`src/rtl/serial_arith_pkg.sv`:
```
// Shared definitions for the bit-serial arithmetic blocks: FSM encoding
// and the add/subtract mode values.
package serial_arith_pkg;

  typedef enum logic [1:0] {
    ST_IDLE = 2'd0,
    ST_RUN  = 2'd1,
    ST_DONE = 2'd2
  } state_t;

  localparam logic MODE_ADD = 1'b0;
  localparam logic MODE_SUB = 1'b1;

endpackage

```
`src/rtl/serial_add_sub_fa_cell.sv`:
```
// Combinational full adder built from two half-adder stages and an OR.
module fa_cell (
  input  logic x,
  input  logic y,
  input  logic cin,
  output logic cout,
  output logic sum
);

  logic h1_sum;
  logic h1_carry;
  logic h2_carry;

  // First half adder: x + y
  assign h1_sum   = x ^ y;
  assign h1_carry = x & y;

  // Second half adder: partial sum + carry in
  assign sum      = h1_sum ^ cin;
  assign h2_carry = h1_sum & cin;

  assign cout     = h1_carry | h2_carry;

endmodule

```
`src/rtl/serial_add_sub.sv`:
```
// Bit-serial adder/subtractor: one full-adder cell and a carry flop,
// one bit per clock, LSB first, with start/busy/done handshake.
//
//   state   | meaning
//   --------+------------------------------------------------
//   IDLE    | waiting for start; result flags held
//   RUN     | one bit processed per edge, busy=1
//   DONE    | one-cycle done pulse, then back to IDLE
module serial_add_sub
  import serial_arith_pkg::*;
#(
  parameter int WIDTH = 8,
  parameter int CNT_W = $clog2(WIDTH)
) (
  input  logic             clk,
  input  logic             rst_n,
  input  logic             start,
  input  logic [WIDTH-1:0] a,
  input  logic [WIDTH-1:0] b,
  input  logic             sub,
  input  logic             cin,
  output logic             busy,
  output logic             done,
  output logic [WIDTH-1:0] sum,
  output logic             cout,
  output logic             overflow
);

  state_t           state;
  state_t           state_nxt;
  logic [WIDTH-1:0] sa;
  logic [WIDTH-1:0] sb;
  logic             cy;
  logic [CNT_W-1:0] cnt;
  logic             last_bit;
  logic             fa_s;
  logic             fa_c;

  fa_cell u_fa (
    .x    (sa[0]),
    .y    (sb[0]),
    .cin  (cy),
    .cout (fa_c),
    .sum  (fa_s)
  );

  assign last_bit = (cnt == CNT_W'(WIDTH - 1));

  // Status outputs decode directly from the state register
  assign busy = (state == ST_RUN);
  assign done = (state == ST_DONE);

  // State register
  always_ff @(posedge clk or negedge rst_n) begin
    if (!rst_n) begin
      state <= ST_IDLE;
    end else begin
      state <= state_nxt;
    end
  end

  // Next-state logic; start outside IDLE is dropped, not queued
  always_comb begin
    state_nxt = state;
    case (state)
      ST_IDLE: if (start) state_nxt = ST_RUN;
      ST_RUN:  if (last_bit) state_nxt = ST_DONE;
      ST_DONE: state_nxt = ST_IDLE;
      default: state_nxt = ST_IDLE;
    endcase
  end

  // Operand capture, serial shift datapath and result flags
  always_ff @(posedge clk or negedge rst_n) begin
    if (!rst_n) begin
      sa       <= '0;
      sb       <= '0;
      cy       <= 1'b0;
      cnt      <= '0;
      sum      <= '0;
      cout     <= 1'b0;
      overflow <= 1'b0;
    end else begin
      case (state)
        ST_IDLE: begin
          if (start) begin
            sa  <= a;
            // Subtract as A + ~B + 1: invert B and force the carry in
            sb  <= b ^ {WIDTH{sub}};
            cy  <= (sub == MODE_SUB) ? 1'b1 : cin;
            cnt <= '0;
          end
        end
        ST_RUN: begin
          sum <= {fa_s, sum[WIDTH-1:1]};
          sa  <= sa >> 1;
          sb  <= sb >> 1;
          cy  <= fa_c;
          cnt <= cnt + 1'b1;
          if (last_bit) begin
            // cy here is the carry into the MSB
            cout     <= fa_c;
            overflow <= cy ^ fa_c;
          end
        end
        default: ;
      endcase
    end
  end

endmodule

```
`config.mk`:
```
export PLATFORM = ihp-sg13g2
export DESIGN_NAME = serial_add_sub
export DESIGN_NICKNAME = d
export VERILOG_FILES = /design/src/rtl/serial_arith_pkg.sv /design/src/rtl/serial_add_sub_fa_cell.sv /design/src/rtl/serial_add_sub.sv
export SDC_FILE = /design/constraint.sdc
export NUM_CORES = 1
export LEC_CHECK = 0
export ABC_AREA = 1
export BUFFER_PORTS_ARGS = -buffer_cell sg13g2_buf_2
export CORE_MARGIN = 30
export CORE_UTILIZATION = 55
export DETAILED_ROUTE_END_ITERATION = 8
export MAX_ROUTING_LAYER = Metal4
export PLACE_DENSITY = 0.78
export SKIP_LAST_GASP = 1
export SLEW_MARGIN = 40
export SYNTH_ARGS = -nofsm -noshare
export SYNTH_HDL_FRONTEND = slang
export SYNTH_SLANG_ARGS = --single-unit
```
`constraint.sdc`:
```
create_clock -name clk -period 1.1 [get_ports clk]
set_input_delay 0.11 -clock clk [delete_from_list [all_inputs] [get_ports clk]]
set_output_delay 0.11 -clock clk [all_outputs]
set_load 0.05 [all_outputs]
```
After elaboration in Yosys (flattened, before gate mapping). Index checks and enable logic that the tools add are counted.

Bitwise logic cells: 7. Mux-type cells: 12. Reduce and logical (&&, ||, !) cells: 5. Add/subtract/negate cells: 1. Eq/ne operators: 5.

Operators with widths (count): one-hot mux 8 bit (2 select lines) (2); 2-to-1 mux 8 bit (2); bitwise XOR 8 bit (1); one-hot mux 3 bit (2 select lines) (1); AND reduction 2 bit (3); 2-to-1 mux 2 bit (2); one-hot mux 2 bit (2 select lines) (1); adder 3 x 1 -> 3 bit, second input constant (1); equality test 3 bit, second input constant (1); 2-to-1 mux 3 bit (1); bitwise XOR 1 bit (3); AND 1 bit (2); equality test 2 x 1 -> 1 bit, second input constant (1); equality test 2 bit, second input constant (1); zero test 2 bit (1); 2-to-1 mux 1 bit (2); inequality test 2 x 1 -> 1 bit, second input constant (1); inequality test 2 bit, second input constant (1); one-hot mux 1 bit (2 select lines) (1); nonzero test 2 bit (1); OR 1 bit (1).

Input port bits: 21. Register bits after elaboration: 32. Word-level logic and storage cells: 38. Output and inout port bits: 12.

Depth between registers and ports, before layout. Gate-level depths: netlist (run 1).

Depth in word-level cells: 4. Mapped depth: 7. Depth with buffers taken out: 6.

By module. A second synthesis (run 1) with hierarchy kept.

Cells, all modules: 207. Area, all modules: 3169.8 um2.

By module, submodules not included: serial_add_sub (instances 1, seq. area each 1567.6 um2, area each 3080.9 um2, cells an instance 196); fa_cell (instances 1, seq. area each 0.0 um2, area each 88.9 um2, cells an instance 11).

Least setup slack after synthesis (run 1). OpenSTA, ideal clock, no wires.

Kind: reg-to-reg. Start point: register state[0]. End point: register sum[0]. Setup slack: 0.329 ns. Clock period less this slack: 0.771 ns. Stages on the path, launching flop included: 6. Data required time: 0.979 ns. Library setup time: 0.121 ns. Data arrival time: 0.650 ns. Path buffers: 3. Path through: dfrbpq_1 -> buf_8 -> nand2_2 -> buf_8 -> buf_8 -> mux2_1.

Cells in the longest elaborated chain, start to end: 1.

Ends and longest elaborated chain: start: declaration (line serial_add_sub.sv:29) `state_t state;`; start signal: assignment (line serial_add_sub.sv:58) `state <= state_nxt;`; equality test 2 x 1 -> 1 bit (line serial_add_sub.sv:84) `case (state)`; end signal: assignment (line serial_add_sub.sv:95) `sum <= {fa_s, sum[WIDTH-1:1]};`; end: declaration (line serial_add_sub.sv:24) `output logic [WIDTH-1:0] sum,`.

No other way between the ends. A chain may end at the register's enable or synchronous reset.

Worst setup path after layout (run 1).
Start point: register state[1]. End point: register sa[6].

Cells in the longest elaborated chain, start to end: 3. Elaborated cells between the ends (all ways): 6. Those cells by class: eq/ne (2); mux (1); reduce/logical (3).

Ends and longest elaborated chain: equality test 2 x 1 -> 1 bit / zero test 2 bit (equally long branches) (line serial_add_sub.sv:84); nonzero test 2 bit (no source line) / inequality test 2 bit (equally long branches); AND reduction 2 bit (no source line); end signal: assignment (line serial_add_sub.sv:96) `sa <= sa >> 1;`; end: declaration (line serial_add_sub.sv:31) `logic [WIDTH-1:0] sa;`.

Several ways; a longest one is shown, not always the timed one.

==> flow_summary.html, run 1 <==
<table>
<tr><th>Metric</th><th>Value</th></tr>
<tr><th colspan="2">Drt</th></tr>
<tr><td>Number of routed nets with antenna violations</td><td>0</td></tr>
<tr><td>Post-route DRC</td><td>0</td></tr>
<tr><td>Final WL</td><td>5490 um</td></tr>
<tr><td>Routed length on Metal4</td><td>86 um</td></tr>
<tr><td>Total via count after detailed routing</td><td>1,282</td></tr>
<tr><td>Drt first pass iters</td><td>4</td></tr>
<tr><td>Detailed-route vias per instance</td><td>5.65</td></tr>
<tr><td>Avg WL per Cell</td><td>24.2 um</td></tr>
<tr><td>Detailed router's first-iteration violation count</td><td>44</td></tr>
<tr><td>Wire length the detailed router placed on Metal2</td><td>3030 um</td></tr>
<tr><td>Metal3 WL post-DR</td><td>2380 um</td></tr>
<tr><th colspan="2">Synth</th></tr>
<tr><td>Cell count after synthesis</td><td>179</td></tr>
<tr><td>Yosys cell types</td><td>19</td></tr>
<tr><td>Net count after synthesis</td><td>200</td></tr>
<tr><td>YS warnings</td><td>1</td></tr>
<tr><td>Per-instance average area after synthesis</td><td>16.2 um2</td></tr>
<tr><td>Portion of the post-synthesis area used by sequential elements</td><td>54.1%</td></tr>
<tr><td>Summed instance area of the synthesized netlist</td><td>2900 um2</td></tr>
<tr><td>Synthesis-stage register bit count</td><td>32</td></tr>
<tr><th colspan="2">Power and ir drop</th></tr>
<tr><td>Net switching fraction of the power</td><td>32.0%</td></tr>
<tr><td>Leakage power summed over all cells</td><td>135 nW</td></tr>
<tr><td>Combinational Power Share</td><td>33.6%</td></tr>
<tr><td>Part of the total power dissipated in sequential elements</td><td>54.4%</td></tr>
<tr><td>Ratio of total power to cell area</td><td>1430 nW/um2</td></tr>
<tr><td>Power dissipated by switching net loads</td><td>1.50 mW</td></tr>
<tr><td>Internal cell power</td><td>3.18 mW</td></tr>
<tr><td>Clock share of power</td><td>12.0%</td></tr>
<tr><td>Maximum vdd drop</td><td>35.6 mV</td></tr>
<tr><th colspan="2">Floorplanning</th></tr>
<tr><td>Number of core rows</td><td>19</td></tr>
<tr><td>Core region area</td><td>5170 um2</td></tr>
<tr><td>Die Footprint</td><td>17,600 um2</td></tr>
<tr><td>Number of I/O pins</td><td>33</td></tr>
<tr><td>Die extent in y</td><td>133 um</td></tr>
<tr><td>Die W</td><td>133 um</td></tr>
<tr><td># Taps</td><td>0</td></tr>
<tr><td>Effective utilization at floorplan</td><td>56.1%</td></tr>
<tr><th colspan="2">Placed design</th></tr>
<tr><td>Hpwl dp</td><td>4430 um</td></tr>
<tr><td>Placer congestion estimate</td><td>0.636</td></tr>
<tr><td>Port buffer count</td><td>32</td></tr>
<tr><th colspan="2">Worst setup path</th></tr>
<tr><td>Worst setup path category</td><td>reg2reg</td></tr>
<tr><td>Worst R2R End</td><td>sa[6]</td></tr>
<tr><td>Depth of the worst register-to-register path</td><td>6</td></tr>
<tr><td>Register-to-register setup slack</td><td>0.18 ns</td></tr>
<tr><td>Worst R2R Start</td><td>state[1]</td></tr>
<tr><td>Crit path launch type</td><td>flip-flop</td></tr>
<tr><td>CP Data Arrival Time</td><td>1.00 ns</td></tr>
<tr><td>Worst setup EP type</td><td>flip-flop</td></tr>
<tr><td>Worst Path Max Fanout</td><td>8</td></tr>
<tr><td>Data required time at the worst endpoint</td><td>1.18 ns</td></tr>
<tr><th colspan="2">Outcome</th></tr>
<tr><td>Outcome</td><td>complete, no violations</td></tr>
<tr><th colspan="2">CTS</th></tr>
<tr><td>TritonCTS clock tree</td><td>built</td></tr>
<tr><td>Clock tree buffer depth</td><td>2</td></tr>
<tr><td># clock sinks</td><td>32</td></tr>
<tr><td>Root cell of the clock tree</td><td>buf_4</td></tr>
<tr><td>H-tree lvl count</td><td>3</td></tr>
<tr><td>CTS clock-pin slew for the worst setup and hold paths</td><td>0.04 ns</td></tr>
<tr><td>Worst skew pair latency</td><td>0.22 ns</td></tr>
<tr><td>Post-cts repair resize count</td><td>0</td></tr>
<tr><td>CTS Hold Buffers Added</td><td>0</td></tr>
<tr><td>Buffers inserted during post-CTS setup optimization</td><td>0</td></tr>
<tr><td>Number of buffers created by CTS</td><td>9</td></tr>
<tr><th colspan="2">Timing</th></tr>
<tr><td>Max Clock Freq</td><td>1080 MHz</td></tr>
<tr><td>Worst-case clock skew</td><td>0.00458 ns</td></tr>
<tr><td>Final period util</td><td>84.0%</td></tr>
<tr><td>Hold violation count in the final report</td><td>0</td></tr>
<tr><td>Accumulated negative setup slack</td><td>0 ns</td></tr>
<tr><td>Tightest slew margin relative to the limit</td><td>91.2%</td></tr>
<tr><td>Number of setup violations in the final report</td><td>0</td></tr>
<tr><td>Slew Limit Fails</td><td>0</td></tr>
<tr><td>Number of max-fanout violations in the final report</td><td>0</td></tr>
<tr><td>Shortest period the worst path allows</td><td>0.924 ns</td></tr>
<tr><td>Slew at the pin closest to its max-slew limit</td><td>0.221 ns</td></tr>
<tr><td>RSZ-0062 raised after global routing</td><td>no</td></tr>
<tr><th colspan="2">Min path</th></tr>
<tr><td>Worst hold start</td><td>a[7]</td></tr>
<tr><td>Classification of the worst-slack hold path</td><td>in2reg</td></tr>
<tr><td>Endpoint with the worst hold slack</td><td>sa[7]</td></tr>
<tr><td>Worst Hold Depth</td><td>3</td></tr>
<tr><th colspan="2">GRT</th></tr>
<tr><td>Largest net degree at the start of global routing</td><td>9</td></tr>
<tr><td>Total global routing overflow</td><td>0</td></tr>
<tr><td>Wire length of the first global-routing pass</td><td>8650 um</td></tr>
<tr><td>Via count of the first global-routing pass</td><td>1,340</td></tr>
<tr><td>Number of antenna violations at the first check in global routing</td><td>0</td></tr>
<tr><td>Overall routing resource usage</td><td>6.17%</td></tr>
<tr><th colspan="2">Cells and area</th></tr>
<tr><td>Number of nets in the final layout</td><td>250</td></tr>
<tr><td>Final antenna diode count</td><td>0</td></tr>
<tr><td>Most common cell after layout, fill and taps aside</td><td>nand2_1</td></tr>
<tr><td>Fraction of layout cells with a size suffix above 1</td><td>21.1%</td></tr>
<tr><td>Final core utilization</td><td>63.1%</td></tr>
<tr><td>Most used cells in the layout excluding fill and tap cells</td><td>42 x nand2_1, 32 x dfrbpq_1, 32 x buf_2, 21 x nor2_1, 15 x buf_1</td></tr>
<tr><td>Synth-to-Final Area Change</td><td>12.6%</td></tr>
<tr><th colspan="2">Job</th></tr>
<tr><td>Max-Cap Viols</td><td>0</td></tr>
</table>
per-layer routing:
layer | global-route usage (%) | vias up | share of wire, %
Metal5 | - | - | 0
Metal4 | 0 | 0 | 1.6
Metal1 | - | 687 | -
Metal2 | 11.0 | 579 | 55
Metal3 | 7.16 | 16 | 43
cells in the mapped netlist:
cell type	instances	share of area, %
buf_8	6	4.9
dfrbpq_1	32	54
inv_2	3	0.75
a21oi_1	7	2.2
nand2_1	42	11
nor3_2	1	0.56
xor2_1	1	0.50
nand2_2	3	1.1
buf_2	1	0.31
buf_4	1	0.50
or2_1	1	0.31
xnor2_1	7	3.5
inv_1	11	2.1
nand3_1	10	3.1
o21ai_1	9	2.8
nor3_1	14	4.4
nor2_1	21	5.3
mux2_1	1	0.63
nand2b_1	8	2.5
logic make-up after synthesis:
group,Yosys count,synth area share [%]
xor+xnor,8,4.01
mux,1,0.626
flops,32,54.1
compound gates,16,5.01
simple gates,100,27.8
buf+inv,22,8.51
critical path: stages, from the launching register on:
cell      delay [ns]
dfrbpq_1        0.18
inv_2           0.04
nand2_2         0.07
buf_1           0.17
buf_1           0.17
nor2_1          0.05
nor3_1          0.11
registers in the layout, indices dropped and copies added (netlist names):
| register | count |
|---|---|
| sa | 8 |
| sb | 8 |
| sum | 8 |
| cnt | 3 |
| state | 2 |
| cout | 1 |
| cy | 1 |
| overflow | 1 |
power by group through the flow:
| stage | Clock (mW) | Combinational [mW] | Sequential [mW] |
|---|---|---|---|
| after CTS | 0.583 | 1.59 | 2.55 |
| after floorplan | 0 | 1.06 | 2.79 |
| after global placement | 0 | 1.52 | 2.54 |
| after detailed placement | 0 | 1.58 | 2.57 |
| final | 0.562 | 1.57 | 2.55 |
| after global routing | 0.629 | 1.73 | 2.59 |
worst max path at each step:
stage               slack (ns)      to  cells past startpoint     start
floorplan                 0.33  sum[0]                      5  state[0]
CTS                       0.16    busy                      4  state[1]
finish                    0.18   sa[6]                      6  state[1]
global route              0.08   sa[3]                      6  state[1]
detailed placement        0.19   sa[6]                      6  state[1]
global placement          0.24   sa[5]                      6  state[1]
area by class of cell:
type / count / area, um2
Fill cell: 272 / 1910
Sequential cell: 32 / 1570
Multi-Input combinational cell: 125 / 1090
Clock buffer: 9 / 131
Timing Repair Buffer: 47 / 399
Inverter: 14 / 81.6
metrics by stage:
stage                     instance area, um2  worst slack, ns  total power [mW]  instances  hold slack [ns]
after floorplan                         2900            0.329              3.85        179            0.207
after global placement                  3130            0.242              4.06        218            0.275
after detailed placement                3130            0.186              4.15        218            0.286
after CTS                               3260            0.163              4.72        227           0.0635
after global routing                    3260           0.0781              4.95        227           0.0668
final                                   3260            0.176              4.68        227           0.0746
(Power assumes the default switching activity.)
==> run 2, diff against run 1 <==
Settings changed: CORE_UTILIZATION 55 to 50, PLACE_DENSITY 0.78 to 0.75.
Clock period 1.1 ns to 0.8 ns, I/O delays scaled along.
==> flow_summary.html, run 2 (synthesis results as in run 1) <==
<table>
<tr><th>Metric</th><th>Value</th></tr>
<tr><th colspan="2">Outcome</th></tr>
<tr><td>Outcome</td><td>complete, but fails checks</td></tr>
<tr><td>Violated checks</td><td>negative setup slack</td></tr>
<tr><th colspan="2">CTS</th></tr>
<tr><td>Worst skew pair latency</td><td>0.22 ns (about the same)</td></tr>
<tr><td>Root cell of the clock tree</td><td>buf_4</td></tr>
<tr><td>TritonCTS clock tree</td><td>built</td></tr>
<tr><td>Number of buffers created by CTS</td><td>9 (unchanged)</td></tr>
<tr><td>Clock tree buffer depth</td><td>2 (unchanged)</td></tr>
<tr><td># clock sinks</td><td>32 (unchanged)</td></tr>
<tr><td>CTS clock-pin slew for the worst setup and hold paths</td><td>0.04 ns (about the same)</td></tr>
<tr><td>H-tree lvl count</td><td>3 (unchanged)</td></tr>
<tr><td>CTS Hold Buffers Added</td><td>0 (unchanged)</td></tr>
<tr><th colspan="2">Cells and area</th></tr>
<tr><td>Number of nets in the final layout</td><td>263 (+5.2%)</td></tr>
<tr><td>Total of fill cells in the finished design</td><td>301 (+11%)</td></tr>
<tr><td>Synth-to-Final Area Change</td><td>22.9%</td></tr>
<tr><td>Most used cells in the layout excluding fill and tap cells</td><td>42 x nand2_1, 42 x buf_2, 32 x dfrbpq_1, 18 x nor2_1, 12 x buf_1</td></tr>
<tr><td>Top Registers</td><td>sa (8), sb (8), sum (8)</td></tr>
<tr><td>Final antenna diode count</td><td>0 (unchanged)</td></tr>
<tr><td>Total area of multi-input combinational cells</td><td>1120 um2 (+3.5%)</td></tr>
<tr><td>FF/Latch Area</td><td>1570 um2 (unchanged)</td></tr>
<tr><td>Fraction of layout cells with a size suffix above 1</td><td>29.6% (+8.4 points)</td></tr>
<tr><td>Post-route cell area</td><td>3560 um2 (+9.2%)</td></tr>
<tr><th colspan="2">Floorplanning</th></tr>
<tr><td>Effective utilization at floorplan</td><td>50.6% (-5.5 points)</td></tr>
<tr><td>Number of I/O pins</td><td>33 (unchanged)</td></tr>
<tr><td>Number of core rows</td><td>20 (+1)</td></tr>
<tr><td>Die Footprint</td><td>18,500 um2 (+5.4%)</td></tr>
<tr><td>Die W</td><td>136 um (+2.7%)</td></tr>
<tr><td># Taps</td><td>0 (unchanged)</td></tr>
<tr><td>Die extent in y</td><td>136 um (+2.7%)</td></tr>
<tr><td>Core region area</td><td>5730 um2 (+11%)</td></tr>
<tr><th colspan="2">Power and ir drop</th></tr>
<tr><td>Clock share of power</td><td>10.9% (-1.1 points)</td></tr>
<tr><td>Power dissipated by switching net loads</td><td>2.12 mW (+42%)</td></tr>
<tr><td>Leakage power summed over all cells</td><td>158 nW (+18%)</td></tr>
<tr><td>Internal cell power</td><td>4.81 mW (+51%)</td></tr>
<tr><td>Ratio of total power to cell area</td><td>1940 nW/um2 (+36%)</td></tr>
<tr><td>Maximum vdd drop</td><td>9.55 mV (-73%)</td></tr>
<tr><td>Combinational Power Share</td><td>38.9% (+5.3 points)</td></tr>
<tr><td>Net switching fraction of the power</td><td>30.6% (-1.3 points)</td></tr>
<tr><td>Part of the total power dissipated in sequential elements</td><td>50.2% (-4.2 points)</td></tr>
<tr><th colspan="2">GRT</th></tr>
<tr><td>Wire length of the first global-routing pass</td><td>7570 um (-12%)</td></tr>
<tr><td>Overall routing resource usage</td><td>5.34% (-0.82 points)</td></tr>
<tr><td>Via count of the first global-routing pass</td><td>1,265 (-5.6%)</td></tr>
<tr><td>Number of antenna violations at the first check in global routing</td><td>0 (unchanged)</td></tr>
<tr><td>Total global routing overflow</td><td>0 (unchanged)</td></tr>
<tr><td>Largest net degree at the start of global routing</td><td>9 (unchanged)</td></tr>
<tr><th colspan="2">Drt</th></tr>
<tr><td>Drt first pass iters</td><td>4 (unchanged)</td></tr>
<tr><td>Total via count after detailed routing</td><td>1,256 (-2.0%)</td></tr>
<tr><td>Detailed-route vias per instance</td><td>5.23 (-7.3%)</td></tr>
<tr><td>Final WL</td><td>5120 um (-6.9%)</td></tr>
<tr><td>Avg WL per Cell</td><td>21.3 um (-12%)</td></tr>
<tr><td>Number of routed nets with antenna violations</td><td>0 (unchanged)</td></tr>
<tr><td>Detailed router's first-iteration violation count</td><td>27 (-39%)</td></tr>
<tr><td>Post-route DRC</td><td>0 (unchanged)</td></tr>
<tr><th colspan="2">Worst setup path</th></tr>
<tr><td>Crit path launch type</td><td>flip-flop</td></tr>
<tr><td>Data required time at the worst endpoint</td><td>0.90 ns (-0.28 ns)</td></tr>
<tr><td>Crit-path leading delay family</td><td>buffers and inverters</td></tr>
<tr><td>Ordered list of cells on the worst path</td><td>inv_2 &gt; nand2_2 &gt; buf_8 &gt; nand2_2 &gt; buf_2 &gt; nor2_2 &gt; a21oi_1 &gt; nand2_1</td></tr>
<tr><td>Worst Path Max Fanout</td><td>6 (-2)</td></tr>
<tr><td>Worst setup path category</td><td>reg2reg</td></tr>
<tr><td>Cell type with the highest occurrence count on the critical path</td><td>nand2_2</td></tr>
<tr><td>Worst setup EP type</td><td>flip-flop</td></tr>
<tr><td>CP Data Arrival Time</td><td>0.96 ns (-0.04 ns)</td></tr>
<tr><td>Crit path buffers/inverters</td><td>3 (unchanged)</td></tr>
<tr><td>Worst R2R Start</td><td>state[1]</td></tr>
<tr><td>Startpoint of the most critical setup path</td><td>state[1]</td></tr>
<tr><td>Slowest cell on crit path</td><td>dfrbpq_1</td></tr>
<tr><td>Highest cell delay on the worst timing path</td><td>0.18 ns (about the same)</td></tr>
<tr><th colspan="2">Timing</th></tr>
<tr><td>Slew Limit Fails</td><td>0 (unchanged)</td></tr>
<tr><td>Tightest slew margin relative to the limit</td><td>92.8% (+1.6 points)</td></tr>
<tr><td>Max Clock Freq</td><td>1170 MHz (+8.0%)</td></tr>
<tr><td>Shortest period the worst path allows</td><td>0.855 ns (-0.0684 ns)</td></tr>
<tr><td>Number of setup violations in the final report</td><td>20 (+20)</td></tr>
<tr><td>Crit path setup slack, layout</td><td>-0.0553 ns (-0.232 ns)</td></tr>
<tr><td>Hold violation count in the final report</td><td>0 (unchanged)</td></tr>
<tr><td>RSZ-0062 raised after global routing</td><td>yes</td></tr>
<tr><td>Worst-case clock skew</td><td>0.00284 ns (-0.00173 ns)</td></tr>
<tr><td>Worst hold slack across all endpoints</td><td>0.0259 ns (-0.0488 ns)</td></tr>
<tr><td>Slew at the pin closest to its max-slew limit</td><td>0.181 ns (-0.0400 ns)</td></tr>
<tr><td>Final period util</td><td>107% (+23 points)</td></tr>
<tr><td>Number of max-fanout violations in the final report</td><td>0 (unchanged)</td></tr>
<tr><th colspan="2">Min path</th></tr>
<tr><td>Classification of the worst-slack hold path</td><td>in2reg</td></tr>
<tr><td>Worst hold start</td><td>a[7]</td></tr>
<tr><th colspan="2">Job</th></tr>
<tr><td>Max-Cap Viols</td><td>0 (unchanged)</td></tr>
<tr><th colspan="2">Placed design</th></tr>
<tr><td>Port buffer count</td><td>32 (unchanged)</td></tr>
<tr><td>Hpwl dp</td><td>3920 um (-12%)</td></tr>
<tr><td>Total placed instance area</td><td>3210 um2 (+2.5%)</td></tr>
<tr><td>Placer congestion estimate</td><td>0.625 (-1.8%)</td></tr>
<tr><td>Setup Slack @ Placement</td><td>-0.0189 ns (-0.205 ns)</td></tr>
</table>
run 2: final timing paths:
path                       slack [ns]  endpoint  cells after the start
max                             -0.06        cy                      8
min                              0.03     sa[7]                      3
max reg2reg                     -0.06        cy                      8
min reg2reg                      0.29    cnt[2]                      2
max in group asynchronous        0.50     sa[2]                      2
min in group asynchronous        0.10     sb[4]                      1
run 2: cell type report:
cell class	instances	share of cell area (%)
inverters	14	2.49
flip-flops and latches	32	44.0
repair buffers	60	18.3
multi-input cells	125	31.5
clock buffers	9	3.67
run 2: power by group through the flow:
stage,Sequential [mW],Clock (mW),Combinational [mW]
after CTS,3.48,0.780,2.40
final,3.48,0.752,2.70
after detailed placement,3.49,0,2.28
after global routing,3.53,0.831,2.95
after global placement,3.48,0,2.24
after floorplan,3.84,0,1.45
run 2: tightest hold or removal path: stages:
cell and delay [ns]:
buf_2 0.06, nand2_1 0.04, o21ai_1 0.04
run 2: through the flow:
| step | utilization (%) | total power, mW | setup TNS, ns | std cells |
|---|---|---|---|---|
| after floorplan | - | 5.29 | 0 | 179 |
| after global placement | 56.0 | 5.72 | 0 | 223 |
| after detailed placement | 56.0 | 5.77 | -0.0308 | 223 |
| after CTS | 59.3 | 6.66 | -0.362 | 233 |
| after global routing | 62.2 | 7.31 | -1.80 | 240 |
| final | 62.2 | 6.93 | -0.554 | 240 |
run 2: per-layer routing:
layer   share of wire (%)  wire length (um)  vias to the layer above  global-route usage, %
Metal1                  -                 -                      716                      -
Metal2                 53              2720                      524                   9.46
Metal3                 45              2310                       16                   6.29
Metal5                  0                 0                        -                      -
Metal4                1.6                83                        0                      0
run 2: timing repair:
action,4_1_cts,5_1_grt
gates cloned,0,0
pin swaps,0,8
gates resized for setup,10,15
setup buffers,1,7
endpoints found under the setup margin,11,26
==> run 3, diff against run 2 <==
Settings changed: CORE_ASPECT_RATIO set to 0.8, CTS_CLUSTER_SIZE set to 8.
==> flow_summary.html, run 3 (synthesis results as in run 1) <==
<table>
<tr><th>Metric</th><th>Value</th></tr>
<tr><th colspan="2">Timing</th></tr>
<tr><td>Max Clock Freq</td><td>1150 MHz (-1.7%)</td></tr>
<tr><td>Tightest slew margin relative to the limit</td><td>92.1% (-0.72 points)</td></tr>
<tr><td>Crit path setup slack, layout</td><td>-0.0700 ns (-0.0147 ns)</td></tr>
<tr><td>Hold violation count in the final report</td><td>0 (unchanged)</td></tr>
<tr><td>Final period util</td><td>109% (+1.8 points)</td></tr>
<tr><td>Shortest period the worst path allows</td><td>0.870 ns (+0.0147 ns)</td></tr>
<tr><td>Worst-case clock skew</td><td>0.00458 ns (+0.00174 ns)</td></tr>
<tr><td>Accumulated negative setup slack</td><td>-0.953 ns (-0.400 ns)</td></tr>
<tr><td>RSZ-0062 raised after global routing</td><td>yes</td></tr>
<tr><td>Number of setup violations in the final report</td><td>28 (+40%)</td></tr>
<tr><td>Number of max-fanout violations in the final report</td><td>0 (unchanged)</td></tr>
<tr><td>Slew at the pin closest to its max-slew limit</td><td>0.199 ns (+0.0179 ns)</td></tr>
<tr><td>Slew Limit Fails</td><td>0 (unchanged)</td></tr>
<tr><th colspan="2">Power and ir drop</th></tr>
<tr><td>Leakage power summed over all cells</td><td>133 nW (-16%)</td></tr>
<tr><td>Power dissipated by switching net loads</td><td>2.32 mW (+9.4%)</td></tr>
<tr><td>Combinational Power Share</td><td>42.4% (+3.5 points)</td></tr>
<tr><td>Part of the total power dissipated in sequential elements</td><td>47.4% (-2.8 points)</td></tr>
<tr><td>Maximum vdd drop</td><td>13.6 mV (+42%)</td></tr>
<tr><td>Overall Power</td><td>7.43 mW (+7.2%)</td></tr>
<tr><td>Internal cell power</td><td>5.11 mW (+6.2%)</td></tr>
<tr><td>Ratio of total power to cell area</td><td>1960 nW/um2 (+0.95%)</td></tr>
<tr><td>Net switching fraction of the power</td><td>31.3% (+0.63 points)</td></tr>
<tr><td>Clock share of power</td><td>10.2% (-0.7 points)</td></tr>
<tr><th colspan="2">Outcome</th></tr>
<tr><td>Violated checks</td><td>negative setup slack</td></tr>
<tr><td>Outcome</td><td>complete, but fails checks</td></tr>
<tr><th colspan="2">CTS</th></tr>
<tr><td>Root cell of the clock tree</td><td>buf_4</td></tr>
<tr><td>CTS Hold Buffers Added</td><td>0 (unchanged)</td></tr>
<tr><td># clock sinks</td><td>32 (unchanged)</td></tr>
<tr><td>TritonCTS clock tree</td><td>built</td></tr>
<tr><td>CTS clock-pin slew for the worst setup and hold paths</td><td>0.04 ns (about the same)</td></tr>
<tr><td>Clock tree buffer depth</td><td>2 (unchanged)</td></tr>
<tr><td>Number of buffers created by CTS</td><td>9 (unchanged)</td></tr>
<tr><td>H-tree lvl count</td><td>3 (unchanged)</td></tr>
<tr><td>Worst skew pair latency</td><td>0.22 ns (about the same)</td></tr>
<tr><th colspan="2">Drt</th></tr>
<tr><td>Total via count after detailed routing</td><td>1,424 (+13%)</td></tr>
<tr><td>Detailed-route vias per instance</td><td>5.79 (+11%)</td></tr>
<tr><td>Number of routed nets with antenna violations</td><td>0 (unchanged)</td></tr>
<tr><td>Post-route DRC</td><td>0 (unchanged)</td></tr>
<tr><td>Drt first pass iters</td><td>4 (unchanged)</td></tr>
<tr><td>Detailed router's first-iteration violation count</td><td>89 (+230%)</td></tr>
<tr><td>Avg WL per Cell</td><td>24.8 um (+16%)</td></tr>
<tr><td>Final WL</td><td>6100 um (+19%)</td></tr>
<tr><th colspan="2">Floorplanning</th></tr>
<tr><td>Core region area</td><td>5430 um2 (-5.3%)</td></tr>
<tr><td>Number of core rows</td><td>17 (-15%)</td></tr>
<tr><td>Die W</td><td>145 um (+6.6%)</td></tr>
<tr><td>Effective utilization at floorplan</td><td>53.4% (+2.8 points)</td></tr>
<tr><td># Taps</td><td>0 (unchanged)</td></tr>
<tr><td>Die extent in y</td><td>128 um (-5.9%)</td></tr>
<tr><td>Number of I/O pins</td><td>33 (unchanged)</td></tr>
<tr><td>Die Footprint</td><td>18,600 um2 (+0.31%)</td></tr>
<tr><th colspan="2">Worst setup path</th></tr>
<tr><td>Register-to-register setup slack</td><td>-0.07 ns (about the same)</td></tr>
<tr><td>Crit path launch type</td><td>flip-flop</td></tr>
<tr><td>Startpoint of the most critical setup path</td><td>state[1]</td></tr>
<tr><td>Highest cell delay on the worst timing path</td><td>0.18 ns (about the same)</td></tr>
<tr><td>Slowest cell on crit path</td><td>dfrbpq_1</td></tr>
<tr><td>Ordered list of cells on the worst path</td><td>inv_2 &gt; nand2_2 &gt; buf_2 &gt; nor3_2 &gt; buf_1 &gt; o21ai_1</td></tr>
<tr><td>Data required time at the worst endpoint</td><td>0.90 ns (about the same)</td></tr>
<tr><td>Depth of the worst register-to-register path</td><td>6 (-2)</td></tr>
<tr><td>CP Data Arrival Time</td><td>0.97 ns (about the same)</td></tr>
<tr><td>Crit path buffers/inverters</td><td>3 (unchanged)</td></tr>
<tr><td>Levels on crit path</td><td>6 (-2)</td></tr>
<tr><td>Worst R2R End</td><td>cout</td></tr>
<tr><td>Worst setup EP type</td><td>flip-flop</td></tr>
<tr><td>Crit-path leading delay family</td><td>buffers and inverters</td></tr>
<tr><td>Worst Path Max Fanout</td><td>5 (-1)</td></tr>
<tr><td>Worst R2R Start</td><td>state[1]</td></tr>
<tr><td>Worst setup path category</td><td>reg2reg</td></tr>
<tr><td>Capturing element of the worst setup path</td><td>cout</td></tr>
<tr><th colspan="2">Cells and area</th></tr>
<tr><td>Most common cell after layout, fill and taps aside</td><td>nand2_1</td></tr>
<tr><td>Count of non-filler cells in the finished layout</td><td>246 (+2.5%)</td></tr>
<tr><td>Top Registers</td><td>sa (8), sb (8), sum (8)</td></tr>
<tr><td>Fraction of layout cells with a size suffix above 1</td><td>35.8% (+6.2 points)</td></tr>
<tr><td>Total of fill cells in the finished design</td><td>253 (-16%)</td></tr>
<tr><td>Final antenna diode count</td><td>0 (unchanged)</td></tr>
<tr><td>Most used cells in the layout excluding fill and tap cells</td><td>41 x nand2_1, 40 x buf_2, 31 x dfrbpq_1, 13 x buf_1, 12 x nor2_1</td></tr>
<tr><td>Synth-to-Final Area Change</td><td>30.5%</td></tr>
<tr><td>Number of nets in the final layout</td><td>269 (+2.3%)</td></tr>
<tr><th colspan="2">Min path</th></tr>
<tr><td>Classification of the worst-slack hold path</td><td>in2reg</td></tr>
<tr><th colspan="2">Placed design</th></tr>
<tr><td>Setup Slack @ Placement</td><td>-0.0723 ns (-0.0535 ns)</td></tr>
<tr><td>Placer congestion estimate</td><td>0.591 (-5.4%)</td></tr>
<tr><td>Port buffer count</td><td>32 (unchanged)</td></tr>
<tr><td>Hpwl dp</td><td>4400 um (+12%)</td></tr>
<tr><td>Number of cells in the design after placement</td><td>223 (unchanged)</td></tr>
<tr><th colspan="2">Job</th></tr>
<tr><td>Max-Cap Viols</td><td>0 (unchanged)</td></tr>
<tr><th colspan="2">GRT</th></tr>
<tr><td>Wire length of the first global-routing pass</td><td>9200 um (+21%)</td></tr>
<tr><td>Via count of the first global-routing pass</td><td>1,447 (+14%)</td></tr>
<tr><td>Number of antenna violations at the first check in global routing</td><td>0 (unchanged)</td></tr>
<tr><td>Total global routing overflow</td><td>0 (unchanged)</td></tr>
<tr><td>Overall routing resource usage</td><td>6.34% (+1.0 points)</td></tr>
<tr><td>Largest net degree at the start of global routing</td><td>9 (unchanged)</td></tr>
</table>
run 3: cell count changes in the layout (fill, tap and decap cells not counted), sizes merged:
cell / previous run / this run
buf: 69 / 75
run 3: through the flow:
stage | util, % | cell area (um2) | hold slack (ns)
floorplan | - | 2900 | 0.177
global placement | 58.9 | 3200 | 0.264
detailed placement | 58.9 | 3200 | 0.263
CTS | 65.0 | 3530 | 0.0293
global route | 69.7 | 3780 | 0.0332
finish | 69.7 | 3780 | 0.0425
run 3: tightest hold or removal path: stages:
cell	delay, ns
buf_2	0.06
nand2_1	0.04
o21ai_1	0.05
run 3: how the worst min path moves through the flow:
stage	cells after the start	to	slack (ns)	startpoint
after floorplan	0	cnt[0]	0.18	rst_n
after global placement	3	sa[7]	0.26	a[7]
after detailed placement	3	sa[7]	0.26	a[7]
after CTS	3	sa[7]	0.03	a[7]
after global routing	3	sa[7]	0.03	a[7]
final	3	sa[7]	0.04	a[7]
run 3: power by group through the flow:
| stage | sequential [mW] | clock, mW | combinational (mW) |
|---|---|---|---|
| global route | 3.58 | 0.837 | 3.41 |
| detailed placement | 3.51 | 0 | 2.29 |
| floorplan | 3.84 | 0 | 1.45 |
| CTS | 3.50 | 0.782 | 2.67 |
| global placement | 3.48 | 0 | 2.20 |
| finish | 3.52 | 0.761 | 3.15 |
run 3: cell type report:
type / instances / area (um2) / area share [%]
Clock buffer: 9 / 131 / 3.45
Multi-Input combinational cell: 125 / 1180 / 31.1
Inverter: 14 / 88.9 / 2.35
Timing Repair Buffer: 66 / 820 / 21.7
Sequential cell: 32 / 1570 / 41.5
run 3: per-layer routing:
metal   GRT usage (%)  routed length, um
Metal4              0                324
Metal5              -                  0
Metal2           12.6               3430
Metal3           6.39               2340
run 3: repair_timing:
item                                    in CTS  in global routing
setup buffers                                8                  8
pin swaps                                    3                  3
endpoints found under the setup margin      17                 34
resized for setup                           22                 34
